$ cat src/rtl/button_array_cntr.sv
// button_array_cntr: N-channel push-button front end (sync, debounce, press/release/long/repeat pulses).
// Latency: 2 clk synchroniser + DB_SAMPLES sample ticks to btn_level/btn_pe/btn_ne; all outputs registered.
// Backpressure: none; pulses are single-cycle strobes that the consumer must sample every clk.
// Ports: clk, reset_n (sync, active-low), btn[N_BTN] raw pads in;
//        btn_level, btn_pe, btn_ne, btn_long, btn_rpt [N_BTN] out, all clk-domain.
module button_array_cntr #(
  parameter int N_BTN          = 4,
  parameter int TICK_DIV       = 100000,
  parameter int DB_SAMPLES     = 4,
  parameter int LONG_TICKS     = 1000,
  parameter int REPEAT_TICKS   = 200,
  parameter bit BTN_ACTIVE_LOW = 1'b0
) (
  input  logic             clk,
  input  logic             reset_n,
  input  logic [N_BTN-1:0] btn,
  output logic [N_BTN-1:0] btn_level,
  output logic [N_BTN-1:0] btn_pe,
  output logic [N_BTN-1:0] btn_ne,
  output logic [N_BTN-1:0] btn_long,
  output logic [N_BTN-1:0] btn_rpt
);

  localparam int TW  = (TICK_DIV > 1) ? $clog2(TICK_DIV) : 1;
  localparam int DBW = $clog2(DB_SAMPLES + 1);
  localparam int HW  = $clog2(LONG_TICKS + 1);
  localparam int RW  = (REPEAT_TICKS > 0) ? $clog2(REPEAT_TICKS + 1) : 1;

  localparam logic [TW-1:0]  TICK_LAST = TW'(TICK_DIV - 1);
  localparam logic [DBW-1:0] DB_LAST   = DBW'(DB_SAMPLES - 1);
  localparam logic [HW-1:0]  HOLD_LAST = HW'(LONG_TICKS - 1);
  localparam logic [HW-1:0]  HOLD_MAX  = HW'(LONG_TICKS);
  localparam logic [RW-1:0]  RPT_LAST  = RW'((REPEAT_TICKS > 0) ? (REPEAT_TICKS - 1) : 0);
  localparam bit             RPT_EN    = (REPEAT_TICKS > 0);

  typedef enum logic [1:0] {ST_IDLE, ST_HELD, ST_LONG} hold_st_t;

  // Polarity is normalised before the synchroniser so everything downstream sees 1 = pressed.
  logic [N_BTN-1:0] btn_in;
  logic [N_BTN-1:0] sync_q1;
  logic [N_BTN-1:0] sync_q2;

  assign btn_in = BTN_ACTIVE_LOW ? ~btn : btn;

  always_ff @(posedge clk) begin
    if (!reset_n) begin
      sync_q1 <= '0;
      sync_q2 <= '0;
    end else begin
      sync_q1 <= btn_in;
      sync_q2 <= sync_q1;
    end
  end

  // Shared sample tick: high for the single clk where the divider sits at its terminal count.
  logic [TW-1:0] tick_cnt;
  logic          tick;

  assign tick = (tick_cnt == TICK_LAST);

  always_ff @(posedge clk) begin
    if (!reset_n) begin
      tick_cnt <= '0;
    end else if (tick) begin
      tick_cnt <= '0;
    end else begin
      tick_cnt <= tick_cnt + 1'b1;
    end
  end

  for (genvar i = 0; i < N_BTN; i++) begin : g_ch
    logic           lvl_q, lvl_d;
    logic           pe_q, pe_d;
    logic           ne_q, ne_d;
    logic           long_q, long_d;
    logic           rpt_q, rpt_d;
    logic [DBW-1:0] db_q, db_d;
    logic [HW-1:0]  hold_q, hold_d;
    logic [RW-1:0]  rc_q, rc_d;
    hold_st_t       st_q, st_d;

    always_ff @(posedge clk) begin
      if (!reset_n) begin
        lvl_q  <= 1'b0;
        pe_q   <= 1'b0;
        ne_q   <= 1'b0;
        long_q <= 1'b0;
        rpt_q  <= 1'b0;
        db_q   <= '0;
        hold_q <= '0;
        rc_q   <= '0;
        st_q   <= ST_IDLE;
      end else begin
        lvl_q  <= lvl_d;
        pe_q   <= pe_d;
        ne_q   <= ne_d;
        long_q <= long_d;
        rpt_q  <= rpt_d;
        db_q   <= db_d;
        hold_q <= hold_d;
        rc_q   <= rc_d;
        st_q   <= st_d;
      end
    end

    always_comb begin
      lvl_d  = lvl_q;
      pe_d   = 1'b0;
      ne_d   = 1'b0;
      long_d = 1'b0;
      rpt_d  = 1'b0;
      db_d   = db_q;
      hold_d = hold_q;
      rc_d   = rc_q;
      st_d   = st_q;

      // Debounce: a run of differing tick samples flips the level; any agreeing sample restarts the run.
      if (tick) begin
        if (sync_q2[i] != lvl_q) begin
          if (db_q == DB_LAST) begin
            lvl_d = ~lvl_q;
            db_d  = '0;
            pe_d  = ~lvl_q;
            ne_d  = lvl_q;
          end else begin
            db_d = db_q + 1'b1;
          end
        end else begin
          db_d = '0;
        end
      end

      // Hold tracking. A release overrides everything so no long/repeat pulse shares a cycle with btn_ne.
      if (ne_d) begin
        st_d   = ST_IDLE;
        hold_d = '0;
        rc_d   = '0;
      end else begin
        case (st_q)
          ST_IDLE: begin
            hold_d = '0;
            rc_d   = '0;
            if (pe_d) st_d = ST_HELD;
          end
          ST_HELD: begin
            if (tick) begin
              if (hold_q == HOLD_LAST) begin
                hold_d = HOLD_MAX;
                long_d = 1'b1;
                st_d   = ST_LONG;
              end else begin
                hold_d = hold_q + 1'b1;
              end
            end
          end
          ST_LONG: begin
            if (tick && RPT_EN) begin
              if (rc_q == RPT_LAST) begin
                rc_d  = '0;
                rpt_d = 1'b1;
              end else begin
                rc_d = rc_q + 1'b1;
              end
            end
          end
          default: st_d = ST_IDLE;
        endcase
      end
    end

    assign btn_level[i] = lvl_q;
    assign btn_pe[i]    = pe_q;
    assign btn_ne[i]    = ne_q;
    assign btn_long[i]  = long_q;
    assign btn_rpt[i]   = rpt_q;
  end

endmodule

$ cat config.mk
export PLATFORM = ihp-sg13g2
export DESIGN_NAME = button_array_cntr
export DESIGN_NICKNAME = d
export VERILOG_FILES = /design/src/rtl/button_array_cntr.sv
export SDC_FILE = /design/constraint.sdc
export NUM_CORES = 1
export LEC_CHECK = 0
export ABC_AREA = 1
export BUFFER_PORTS_ARGS = -buffer_cell sg13g2_buf_2
export CORE_UTILIZATION = 61
export CTS_CLUSTER_SIZE = 6
export DETAILED_ROUTE_END_ITERATION = 12
export HOLD_SLACK_MARGIN = 0.03
export PLACE_DENSITY = 0.82
export SYNTH_ARGS = -nofsm -noshare
export SYNTH_HDL_FRONTEND = slang
export SYNTH_SLANG_ARGS = --single-unit
$ cat constraint.sdc
create_clock -name clk -period 1.6 [get_ports clk]
set_input_delay 0.16 -clock clk [delete_from_list [all_inputs] [get_ports clk]]
set_output_delay 0.16 -clock clk [all_outputs]
set_load 0.01 [all_outputs]
# [Word level (Yosys, flattened, before mapping)]
# Cells that the tools add are included.
[totals] ff_bits=137 inputBits=6 out_inout_bits=20 word_cells=228
[classes] addsub=13 eq_ne=41 n_mux=80 n_bitwise=14 reduce_logical=41
[op_table] op="2-to-1 mux 10 bit" n=8
[op_table] op="one-hot mux 10 bit (2 select lines)" n=4
[op_table] op="2-to-1 mux 8 bit" n=8
[op_table] op="one-hot mux 8 bit (2 select lines)" n=4
[op_table] op="adder 10 x 1 -> 10 bit (second input constant)" n=4
[op_table] op="== test 10 bit (second input constant)" n=4
[op_table] op="adder 8 x 1 -> 8 bit (second input constant)" n=4
[op_table] op="== test 8 bit (second input constant)" n=4
[op_table] op="2-to-1 mux 1 bit" n=32
[op_table] op="!= test 2 bit (second input constant)" n=16
[op_table] op="OR reduction 4 bit" n=8
[op_table] op="2-to-1 mux 2 bit" n=12
[op_table] op="2-to-1 mux 3 bit" n=8
[op_table] op="one-hot mux 2 bit (3 select lines)" n=4
[op_table] op="adder 17 x 1 -> 17 bit (second input constant)" n=1
[op_table] op="== test 17 bit (second input constant)" n=1
[op_table] op="AND reduction 2 bit" n=8
[op_table] op="AND reduction 4 bit" n=4
[op_table] op="nonzero test 2 bit" n=8
[op_table] op="NOT 1 bit" n=14
[op_table] op="adder 3 x 1 -> 3 bit (second input constant)" n=4
[op_table] op="== test 3 x 2 -> 1 bit (second input constant)" n=4
[op_table] op="AND reduction 3 bit" n=4
[op_table] op="OR reduction 2 bit" n=5
[op_table] op="4 further kinds" n=16

# [Logic depth before layout (Yosys ltp)]
# Gate-level depths: netlist (run 1).
[depth] depth_word=6 depth_mapped=13 depth_no_buf=13

# [Least setup slack after synthesis (run 1)]
# OpenSTA, ideal clock, no wires.
[synth_timing] path_type="register to register" from="reg tick_cnt[0]" to="reg tick_cnt[16]" setup_ps=120 arrival_time_ps=1227 required_time_ps=1480 slack_ps=253 stages_incl_launch_ff=10 n_path_buf=0 synth_period_minus_slack_ps=1347 cell_sequence="dfrbpq_1 -> nand2_2 -> nor3_2 -> nand4_1 -> nor3_2 -> nand4_1 -> nor3_2 -> nand2_2 -> nand2b_2 -> nor2b_2"
[synth_via] elab_chain_cells=2 elab_cells_between_ends=3 cone_classes="add/sub: 1; eq/ne: 1; reduce/logical: 1"
[synth_rtl] element="start: declaration" line="56" source="logic [TW-1:0] tick_cnt;"
[synth_rtl] element="start signal: assignment" line="67" source="tick_cnt <= tick_cnt + 1'b1;"
[synth_rtl] element="parallel branches: the longest is 2 deep, another holds adder 17 x 1 -> 17 bit"
# Several ways; the timed one is not identified.
# A chain may end at the register's enable or synchronous reset.

# [Final worst setup path (run 1)]
# Ends and elaborated chain as after synthesis.

==> results.md, run 1 <==
- The flow ran to the end, but the final reports show violations.
- The checks that failed: fanout limit, setup timing.
- Entering global routing, the biggest net connects 17 pins.
- Compared with the post-synthesis result, the final layout area differs by 27.37%.
- Max-cap violations in this run came to 0.
- At the pin with the least slew margin, the transition time is 0.2815 ns.
- The count of input and output buffers is 25.
- sg13g2_dfrbpq_1 takes more of the synthesized area than any other cell.
- For the finished layout, the period the worst path requires is 1.666 ns.
- The power consumption is 8.948 mW.
- Setup repair after global routing could not meet its margin everywhere.
- The clock buffer count from CTS is 49.
- The top cell types in the final layout, fill and taps aside, are 137 x sg13g2_tiehi, 136 x sg13g2_dfrbpq_1, 127 x sg13g2_inv_1, 116 x sg13g2_nor2_1, 88 x sg13g2_nand2_1.
- The I/O pin total is 26.
- The count of buffering cells on the critical path with inverters included is 2.
- The first global-routing pass estimated 32,130 um of wire.
- Summing the areas of all compound-gate instances in the mapped netlist gives 8.915% of the synthesized area.
- The cell area that synthesis handed to floorplanning was 12,150 um^2.
- The number of max-fanout violations in the final report is 1.
- In this run the worst path has a maximum fanout of 4.
- CTS placed an instance of sg13g2_buf_8 at the clock tree root.
- The class of the tightest hold or removal check is register to register.
- The worst hold path begins at sync_q1[1].
- Summed over all layers, the global routing overflow is 0.
- The kind of start point of the critical path is a register.
- The worst hold path depth is 2.
- The master of the slowest instance on the critical path is sg13g2_nor3_2.
- The cell class contributing the biggest share of worst-path delay is simple AND/OR/NAND/NOR gates.
- The worst-case hold path end point is sync_q2[1].
- The synthesized area per cell is 14.98 um^2.
- The clock transition at the registers of the reported paths is 0.03 ns.
- The post-detailed-route count of antenna-violating nets is 0.
- The worst reg2reg path startpoint is tick_cnt[0].
- On the final layout, the worst clock skew is 0.01120 ns.
- The die outline area is 31,020 um^2.
- The minimum setup slack in the final design is -0.06587 ns.
- Summing over every cut layer, the via total after detailed routing is 5,802.
- The first routing iteration left 321 violations.
- The antenna diode instance count is 0.
- The critical register-to-register path endpoint is tick_cnt[16].
- The number of setup violations in the final report is 3.
- Counting distinct cell types in the post-synthesis netlist gives 30.
- The fraction of layout instances using a drive strength above 1 is 12.57%.
- The critical path goes through nand2_2, nor3_2, buf_1, buf_1, nand4_1, nor3_2, nand4_1, nor3_2, nand2_2, nand2b_2, nor2b_2.
- The total global-route track usage is 8.681%.
- The longest clock path from root to sink contains 3 buffers.
- The floorplan core area is 19,140 um^2.
- The final routed DRC violation total is 0.
- The capturing element type of the critical path is a register.
- The number of cells produced by synthesis is 811.
- The row count is 36.
- The largest single stage delay on the critical path is 0.20 ns.
- IR analysis of the VDD net gives a maximum drop of 12.48 mV.
- The number of global-route vias before repair is 5,645.
- Among all flip-flop cells after synthesis, the most frequent one is sg13g2_dfrbpq_1.
- In the finished design, the share of the clock period the worst path needs comes to 104.1%.
- The routed via count divided by cell count is 5.443.
- The cell with the most instances on the worst path is sg13g2_nor3_2.
- The power density relative to cell area is 578.2 nW/um^2.
- In this run the static leakage power is 327.8 nW.
- The area share of the leading cell type in the synthesized netlist is 55.24%.
- The vertical die dimension is 176.1 um.
- The worst setup path is of the register to register kind.
- In the final design database the tool counted 1,065 nets.
- The register area share after synthesis is 55.24%.
- Static timing analysis puts the maximum clock frequency at 0.6003 GHz.
- The routed wire length is 19,920 um.
- Setup total negative slack on the finished layout was measured at -0.09502 ns.
- The flip-flop and latch count after synthesis is 137.
- Summing all placed instances gives a cell area of 13,410 um^2.
- The multiplexer share of the synthesized area is 0%.
- For the worst setup path, the data required time is 1.84 ns.
- The depth of the worst register-to-register path is 11.
- The clock drives 137 sinks.
- The H-tree was split into 5 levels.
- At the end of routability-driven placement, the weighted congestion stood at 0.4569.
- The final count of hold timing violations is 0.
- For flop-to-flop paths, the worst setup slack is -0.07 ns.
- The total count of max-transition violations in the final report is 0.
- Dividing the detail-routed wire length by the instance count gives 18.68 um.
- Leaving out fill and tap cells, the most frequent cell in the layout is sg13g2_tiehi.
- The die is 176.1 um wide.
- After Yosys synthesis, XOR and XNOR cells account for 0.1195% of the synthesized area.
- The starting density of the core is 63.48%.
- STA puts the critical path data arrival time at 1.91 ns.
- The worst pin sits at a relative slew slack of 88.77%.
- Clock latency on the worst-skew pair, taken at its later pin, is 0.37 ns.
- The initial antenna violation count was 0.
- The number of well taps is 0.
- Measured on the finished design, the core utilization comes to 80.86%.
- The number of warnings issued by yosys is 1.
- Summing the areas of all and, or, nand and nor instances in the mapped netlist gives 27.76% of the synthesized area.
- The final HPWL from detailed placement is 13,470 um.
- After synthesis, the cell types taking the most area are sg13g2_dfrbpq_1 55%, sg13g2_nor2_1 7.3%, sg13g2_nor3_1 5.9%.
- TritonCTS built the clock tree.
- By area, the combinational part of the netlist is dominated by simple AND/OR/NAND/NOR gates.
- Once layout is done, the placed cells without fillers occupy 15,480 um^2.
- For this run, the detailed router's first-pass iteration total came to 5.
-- synthesized netlist by cell type, drive strengths merged (13+ instances only) --
master  number
dfrbpq     137
inv        127
nor2       125
nand2       96
nor3        82
a21oi       72
buf         34
nor2b       25
nand3       23
o21ai       23
nand4       17
nor4        13
-- where the power goes --
| part | switching (mW) | internal [mW] | total (mW) |
|---|---|---|---|
| logic | 0.0809 | 0.0306 | 0.112 |
| registers | 0.00461 | 4.66 | 4.66 |
| clock network | 1.20 | 2.97 | 4.17 |
-- per-layer routing --
| layer | vias to the layer above | share of wire, % | track usage [%] | routed length [um] |
|---|---|---|---|---|
| Metal1 | 3119 | - | - | - |
| Metal2 | 2527 | 56 | 22.27 | 11080 |
| Metal3 | 154 | 41 | 13.25 | 8072 |
| Metal4 | 2 | 3.8 | 0.2332 | 765 |
| Metal5 | - | 0.0050 | 0 | 1 |
-- worst max path at each step --
stage | slack, ns | cells after the start | from | end
global placement | 0.06 | 12 | tick_cnt[11] | g_ch[0].hold_q[6]
finish | -0.07 | 11 | tick_cnt[0] | tick_cnt[16]
detailed placement | -0.05 | 12 | tick_cnt[11] | g_ch[1].hold_q[7]
CTS | -0.01 | 12 | tick_cnt[11] | g_ch[2].hold_q[5]
global route | -0.19 | 11 | tick_cnt[0] | tick_cnt[16]
floorplan | 0.25 | 9 | tick_cnt[0] | tick_cnt[16]
-- registers in the layout, summed over array words and instances (netlist names), 8 cells and up --
name and cells:
g_ch.db_q 12, g_ch.hold_q 40, g_ch.rc_q 32, g_ch.st_q 8
tick_cnt 17
-- logic make-up (layout without fill, tap and decap cells) --
group	after synthesis	count (layout)
flops	137	137
other cells	1	137
compound gates	110	110
simple gates	401	401
buf+inv	161	280
xor+xnor	1	1
-- layout make-up --
cell class / count / area [um^2]
tie cells: 137 / 994.3
clock buffers: 49 / 1504
multi-input cells: 512 / 4563
fillers: 738 / 3663
inverters: 127 / 714.9
clock inverters: 9 / 48.99
flip-flops and latches: 137 / 6713
repair buffers: 95 / 936.2
-- per-stage QoR --
| stage | hold WS (ns) | cells | setup slack, ns |
|---|---|---|---|
| floorplan | 0.2412 | 947 | 0.2535 |
| global placement | 0.2454 | 977 | 0.05689 |
| detailed placement | 0.2453 | 977 | -0.05232 |
| CTS | 0.2524 | 1044 | -0.01137 |
| global route | 0.2618 | 1066 | -0.1946 |
| finish | 0.2524 | 1066 | -0.06587 |
-- worst register-to-register path, stage by stage, from the launching register on --
cell	delay (ns)
sg13g2_dfrbpq_2	0.19
sg13g2_nand2_2	0.07
sg13g2_nor3_2	0.16
sg13g2_buf_1	0.13
sg13g2_buf_1	0.09
sg13g2_nand4_1	0.17
sg13g2_nor3_2	0.14
sg13g2_nand4_1	0.16
sg13g2_nor3_2	0.20
sg13g2_nand2_2	0.10
sg13g2_nand2b_2	0.04
sg13g2_nor2b_2	0.10
-- what timing repair did --
| action | CTS | global route |
|---|---|---|
| setup buffers | 0 | 22 |
| endpoints found under the hold margin | 6 | 0 |
| resized for setup | 3 | 45 |
| pin swaps | 0 | 10 |
| endpoints found under the setup margin | 10 | 81 |
| hold buffers | 9 | 0 |
No activity file was read; power rests on OpenSTA's default activity.
==> run 2, diff against run 1 <==
--- a/config.mk
+++ b/config.mk
@@ -7,6 +7,7 @@
 export LEC_CHECK = 0
 export ABC_AREA = 1
 export BUFFER_PORTS_ARGS = -buffer_cell sg13g2_buf_2
+export CORE_ASPECT_RATIO = 1.5
 export CORE_UTILIZATION = 61
 export CTS_CLUSTER_SIZE = 6
 export DETAILED_ROUTE_END_ITERATION = 12
==> results.md, run 2 (synthesized netlist as in run 1, its figures left out) <==
- The signal on the critical path passes through nand2_2, nor3_2, buf_1, nand4_1, nor3_2, nand4_1, nor3_2, nand2_2, nand2b_2, nor2b_2.
- The row count is 45.
- The H-tree depth reported by CTS is 5.
- The final routed DRC violation total is 0.
- In this run the most critical hold path is launched from reset_n.
- The final count of hold timing violations is 0.
- The maximum ir drop on the vdd rail is 10.58 mV.
- At the pin with the least slew margin, the transition time is 0.2678 ns.
- The wire length of the first global-routing pass is 32,490 um.
- The share of the core filled with cells in the final layout is 79.54%.
- The run finished, with violations left.
- The area used by multi-input combinational logic is 4589 um^2.
- In the layout the commonest cells are 137 x sg13g2_tiehi, 135 x sg13g2_dfrbpq_1, 127 x sg13g2_inv_1, 114 x sg13g2_nor2_1, 86 x sg13g2_nand2_1.
- The average wire per standard cell is 19.59 um.
- The worst hold path terminates at g_ch[0].hold_q[4].
- The largest net degree at the start of global routing is 17.
- The maximum clock frequency is 0.6306 GHz.
- The initial antenna violation count is 0.
- The overall via count from detail_route is 5,933.
- The maximum buffer depth of the clock tree is 3.
- Of all nets on the critical path, the largest fanout is 4.
- For this run, the total global-route usage over all layers was measured as 8.964%.
- The count of nets left with antenna violations once routing finished came out at 0.
- Timing analysis after detailed placement gives a worst setup slack of -0.01918 ns.
- The clock arrives with 0.01385 ns of skew.
- The total count of max-transition violations in the final report came to 0.
- The routed via count divided by cell count is 5.545.
- The number of antenna diodes in the final layout is 0.
- The register with the most flip-flops in the layout has 40 of them.
- Input and output buffers added on the ports amount to 25.
- The library cell used as clock root buffer is sg13g2_buf_8.
- Clock latency on the worst-skew pair, taken at its later pin, is 0.37 ns.
- The register with the most flip-flops is g_ch.hold_q.
- Setup repair after global routing could not meet its margin everywhere.
- The critical register-to-register path endpoint is tick_cnt[16].
- Clock tree synthesis inserted a total of 49 buffers.
- Registers take 6715 um^2.
- The die outline area is 31,220 um^2.
- For this block, the initial DRC count from the detailed router was 332.
- The power density relative to cell area is 578.6 nW/um^2.
- The worst setup path is captured at a register.
- The completed layout was analyzed and its total power is 8.980 mW.
- The checks that failed: fanout limit.
- STA classifies the critical path startpoint as a register.
- For this run the aggregate overflow at the end of global routing stands at 0.
- Counting buffers and inverters, the worst setup path is 10 cells deep.
- The master of the slowest instance on the critical path is sg13g2_nor3_2.
- The smallest clock period supported by the final layout is computed as 1.586 ns.
- The leakage power is 350.2 nW.
- For this block, the routed nets add up to 20,960 um of wire.
- The final non-filler cell total is 1,070.
- The pre-antenna-repair detailed-routing pass consisted of 4 iterations.
- The critical path data required time is 1.84 ns.
- The minimum setup slack in the final design is 0.01428 ns.
- The total area inside the core boundary comes to 19,510 um^2.
- Detailed placement finished with a half-perimeter wire length of 14,120 um.
- The horizontal die dimension is 150.2 um.
- The critical path is of the register to register type.
- Of the available clock period, the critical path in the final layout requires 99.11%.
- The critical path's largest stage delay is 0.21 ns.
- For this design, the sink count on the clock tree is 137.
- The fraction of layout instances using a drive strength above 1 is 13.27%.
- The number of max-fanout violations in the final report was 1.
- In this design, the largest share of critical-path delay is due to simple AND/OR/NAND/NOR gates.
- The number of cells after detailed placement is 980.
- After routing the design area is 15,520 um^2.
- Across the run, the number of max-cap violations was 0.
- The largest registers in the layout are g_ch.hold_q x40, g_ch.rc_q x32, tick_cnt x17.
- 26 I/O pins were placed.
- The congestion estimate from routability-driven global placement came to 0.4618.
- The worst-case headroom to the max-slew limit is 89.32%.
- The initial utilization of the core area, before any placement, comes to 62.26%.
- The final layout contains 1,069 nets.
- The worst endpoint data arrival time is 1.83 ns.
- Relative to the synthesized area, the layout overhead comes to 27.75%.
- The clock transition at the registers of the reported paths is 0.03 ns.
- The worst register-to-register path has a depth of 10.
- By instance count, the cell type seen most on the critical path is sg13g2_nor3_2.
- Counting the fill cells in the layout gives 777.
- Summing all placed instances gives a cell area of 13,440 um^2.
- In this run the worst hold path is classified as primary input to register.
- The register-to-register path setup slack is 0.01 ns.
- The die is 207.8 um tall.
- The number of global-route vias before repair is 5,382.
- The number of buffers and inverters on the critical path is 1.
- The library cell used most frequently in the layout, excluding fill and tap cells, is sg13g2_tiehi.
- The worst reg2reg path startpoint is tick_cnt[0].
- After routing, the total negative slack on setup checks comes to 0 ns.
- The hold slack is 0.1344 ns.
- Setup violations remaining at the end of the flow were counted as 0.
- The number of well taps is 0.
- TritonCTS built the clock tree.
- The worst hold path was traced through 5 stages.
==> run 2: worst max path at each step <==
stage / from / end
after floorplan: tick_cnt[0] / tick_cnt[16]
after global placement: tick_cnt[0] / g_ch[2].rc_q[6]
after detailed placement: tick_cnt[4] / g_ch[2].hold_q[5]
after CTS: tick_cnt[4] / g_ch[1].hold_q[6]
after global routing: tick_cnt[0] / tick_cnt[16]
final: tick_cnt[0] / tick_cnt[16]
==> run 2: report_power, final <==
group	switching (mW)	internal (mW)	total, mW
logic	0.0815	0.0265	0.108
clock network	1.23	2.97	4.21
registers	0.00439	4.66	4.66
==> run 2: timing repair <==
item / in CTS / in global routing
setup buffers: 0 / 28
pin swaps: 0 / 12
gates resized for setup: 3 / 49
hold buffers: 4 / 0
endpoints found under the hold margin: 4 / 0
endpoints found under the setup margin: 14 / 90
==> run 2: layout make-up <==
cell class	instances	area share (%)
timing repair buffer	99	6.173
multi-input combinational	512	29.57
clock inverter	9	0.3156
clock buffer	49	9.691
sequential	137	43.27
tie	137	6.406
inverter	127	4.583
==> run 2: worst min-delay path, stage by stage <==
cell            delay (ns)
sg13g2_buf_2          0.09
sg13g2_o21ai_1        0.06
sg13g2_nor2_1         0.07
sg13g2_o21ai_1        0.05
sg13g2_nor2_1         0.03
==> run 2: layer usage <==
| layer | track usage [%] | routed length (um) |
|---|---|---|
| Metal2 | 25.92 | 12800 |
| Metal3 | 11.47 | 7292 |
| Metal4 | 0 | 869 |
| Metal5 | 0 | 0 |
==> run 3, diff against run 2 <==
--- a/config.mk
+++ b/config.mk
@@ -13,6 +13,7 @@
 export DETAILED_ROUTE_END_ITERATION = 12
 export HOLD_SLACK_MARGIN = 0.03
 export PLACE_DENSITY = 0.82
+export SETUP_SLACK_MARGIN = 0.05
 export SYNTH_ARGS = -nofsm -noshare
 export SYNTH_HDL_FRONTEND = slang
 export SYNTH_SLANG_ARGS = --single-unit
==> results.md, run 3 (synthesized netlist as in run 1, its figures left out) <==
- Entering global routing, the biggest net connects 17 pins.
- The flow inserted 0 tap cells.
- The run finished, with violations left.
- The DRC violation total after the first TritonRoute iteration is 357.
- VDD sags by at most 10.25 mV.
- The worst endpoint data arrival time is 1.72 ns.
- The row count is 45.
- The largest clock skew in the final design is 0.01322 ns.
- STA classifies the critical path endpoint as a register.
- In the detailed route, the total length drawn on Metal4 is 1138 um.
- The floorplan core area is 19,510 um^2.
- After filler insertion, the fill cell instance count of the layout stands at 783.
- The clock passes through at most 3 buffers.
- The power density relative to cell area is 578.1 nW/um^2.
- The largest registers in the layout are g_ch.hold_q x40, g_ch.rc_q x32, tick_cnt x17.
- The class of the tightest hold or removal check is primary input to register.
- The final non-filler cell total is 1,069.
- After detailed placement, the total cell area comes to 13,440 um^2.
- The highest metal layer with signal wires is Metal5.
- Once layout is done, the placed cells without fillers occupy 15,520 um^2.
- The hold slack is 0.1445 ns.
- Setup repair after global routing could not meet its margin everywhere.
- OpenSTA, run right after detailed placement, puts the worst setup slack at -0.01918 ns.
- The number of cells after detailed placement is 980.
- The number of global-route vias before repair is 5,415.
- The global placement routability congestion is 0.4618.
- The minimum setup slack in the final design is 0.08546 ns.
- The register with the most flip-flops in the layout has 40 of them.
- The maximum fanout encountered on the critical timing path is 8.
- Measured on the finished design, the core utilization comes to 79.55%.
- In the routed design, unresolved DRC markers number 0.
- The routed via count divided by cell count is 5.557.
- Setup total negative slack on the finished layout was measured at 0 ns.
- Leaving out fill and tap cells, the most frequent cells in the layout are 137 x sg13g2_tiehi, 134 x sg13g2_dfrbpq_1, 124 x sg13g2_inv_1, 110 x sg13g2_nor2_1, 84 x sg13g2_nand2_1.
- The class of the most critical setup path is register to register.
- The leakage power is 348.1 nW.
- Detailed routing inserted a total of 5,940 vias.
- The die outline area is 31,220 um^2.
- The register with the most flip-flops is g_ch.hold_q.
- In the final routing, the length of wire on Metal2 measures 12,530 um.
- The maximum clock frequency is 0.6603 GHz.
- In the detailed route, the total length drawn on Metal3 is 7385 um.
- The kind of start point of the critical path is a register.
- Clock-pin slew was measured on the worst setup and hold paths at 0.03 ns.
- For this configuration, the core starts out at a cell density of 62.26%.
- Clock tree synthesis inserted a total of 49 buffers.
- The repair_antennas step left the layout with diodes totalling 0.
- Setup violations remaining at the end of the flow were counted as 0.
- The worst-case headroom to the max-slew limit is 89.56%.
- The area added between synthesis and finish is 27.78%.
- The clock tree from TritonCTS is done.
- The I/O pin total is 26.
- The total global-route track usage is 9.086%.
- The sink count of the clock tree is 137.
- The library cell used as clock root buffer is sg13g2_buf_8.
- The first global-routing pass estimated 32,890 um of wire.
- The H-tree depth reported by CTS is 5.
- The completed layout was analyzed and its total power is 8.975 mW.
- The most common cell after layout, fill and taps aside is sg13g2_tiehi.
- After detailed routing, the average wire length per cell comes to 19.69 um.
- The final count of hold timing violations is 0.
- The total count of max-transition violations in the final report is 0.
- Measured along the x axis, the die boundary spans 150.2 um.
- The reported max-cap violation count is 0.
- The remaining global-route overflow is 0.
- The initial antenna violation count is 0.
- The post-layout net count is 1,068.
- The transition time at the pin with the least slew margin is 0.2617 ns.
- The HPWL after detailed placement is 14,120 um.
- The share of the clock period used by the worst path is 94.66%.
- The count of input and output buffers is 25.
- The checks that failed: fanout limit.
- The vertical die dimension is 207.8 um.
- The first TritonRoute pass finished after 4 iterations.
- The number of max-fanout violations in the final report is 1.
- The post-route netlist has 14.22% of its cells at a drive strength greater than 1.
- The minimum period implied by the final worst setup slack is 1.515 ns.
- The routed wire length is 21,050 um.
- The count of nets left with antenna violations once routing finished came out at 0.
- Data on the critical path is required at its endpoint by 1.80 ns.
- The later pin in the worst-skew pair is clocked with a latency of 0.37 ns.
[run 3: layout make-up]
cell class,count,area (um^2),area share (%)
inverter,127,720.3,4.640
tie,137,994.3,6.405
sequential,137,6717,43.27
multi-input combinational,512,4619,29.76
clock inverter,9,48.99,0.3156
timing repair buffer,98,919.9,5.926
clock buffer,49,1504,9.689
[run 3: critical path, stage by stage (launching register included)]
cell	delay [ns]
sg13g2_dfrbpq_1	0.20
sg13g2_inv_1	0.08
sg13g2_nand2_1	0.10
sg13g2_nor4_2	0.12
sg13g2_nand3_1	0.12
sg13g2_buf_4	0.10
sg13g2_buf_8	0.09
sg13g2_nor2_2	0.06
sg13g2_inv_1	0.07
sg13g2_nand2_2	0.10
sg13g2_buf_1	0.10
sg13g2_nand2_1	0.06
sg13g2_a221oi_1	0.15
[run 3: worst paths after layout]
| check | depth (start not counted) | from | slack, ns | endpoint |
|---|---|---|---|---|
| setup / recovery | 12 | tick_cnt[11] | 0.09 | g_ch[2].hold_q[2] |
| hold / removal | 5 | reset_n | 0.14 | g_ch[0].hold_q[4] |
| setup reg to reg | 12 | tick_cnt[11] | 0.09 | g_ch[2].hold_q[2] |
| hold reg to reg | 2 | sync_q1[1] | 0.26 | sync_q2[1] |
[run 3: layer usage]
metal,GRT usage [%],vias to the layer above
Metal1,-,3117
Metal2,26.31,2603
Metal3,11.50,218
Metal4,0.1157,2
Metal5,0,-
[run 3: power breakdown]
group	switching (mW)	internal, mW
Clock	1.23	2.97
Combinational	0.0808	0.0261
Sequential	0.00436	4.66
Total	1.32	7.66
[run 3: timing repair]
action	CTS	global route
gates resized for setup	9	51
hold buffers	4	0
setup endpoints to repair	39	110
setup buffers	2	26
endpoints found under the hold margin	4	0
pin swaps	1	16
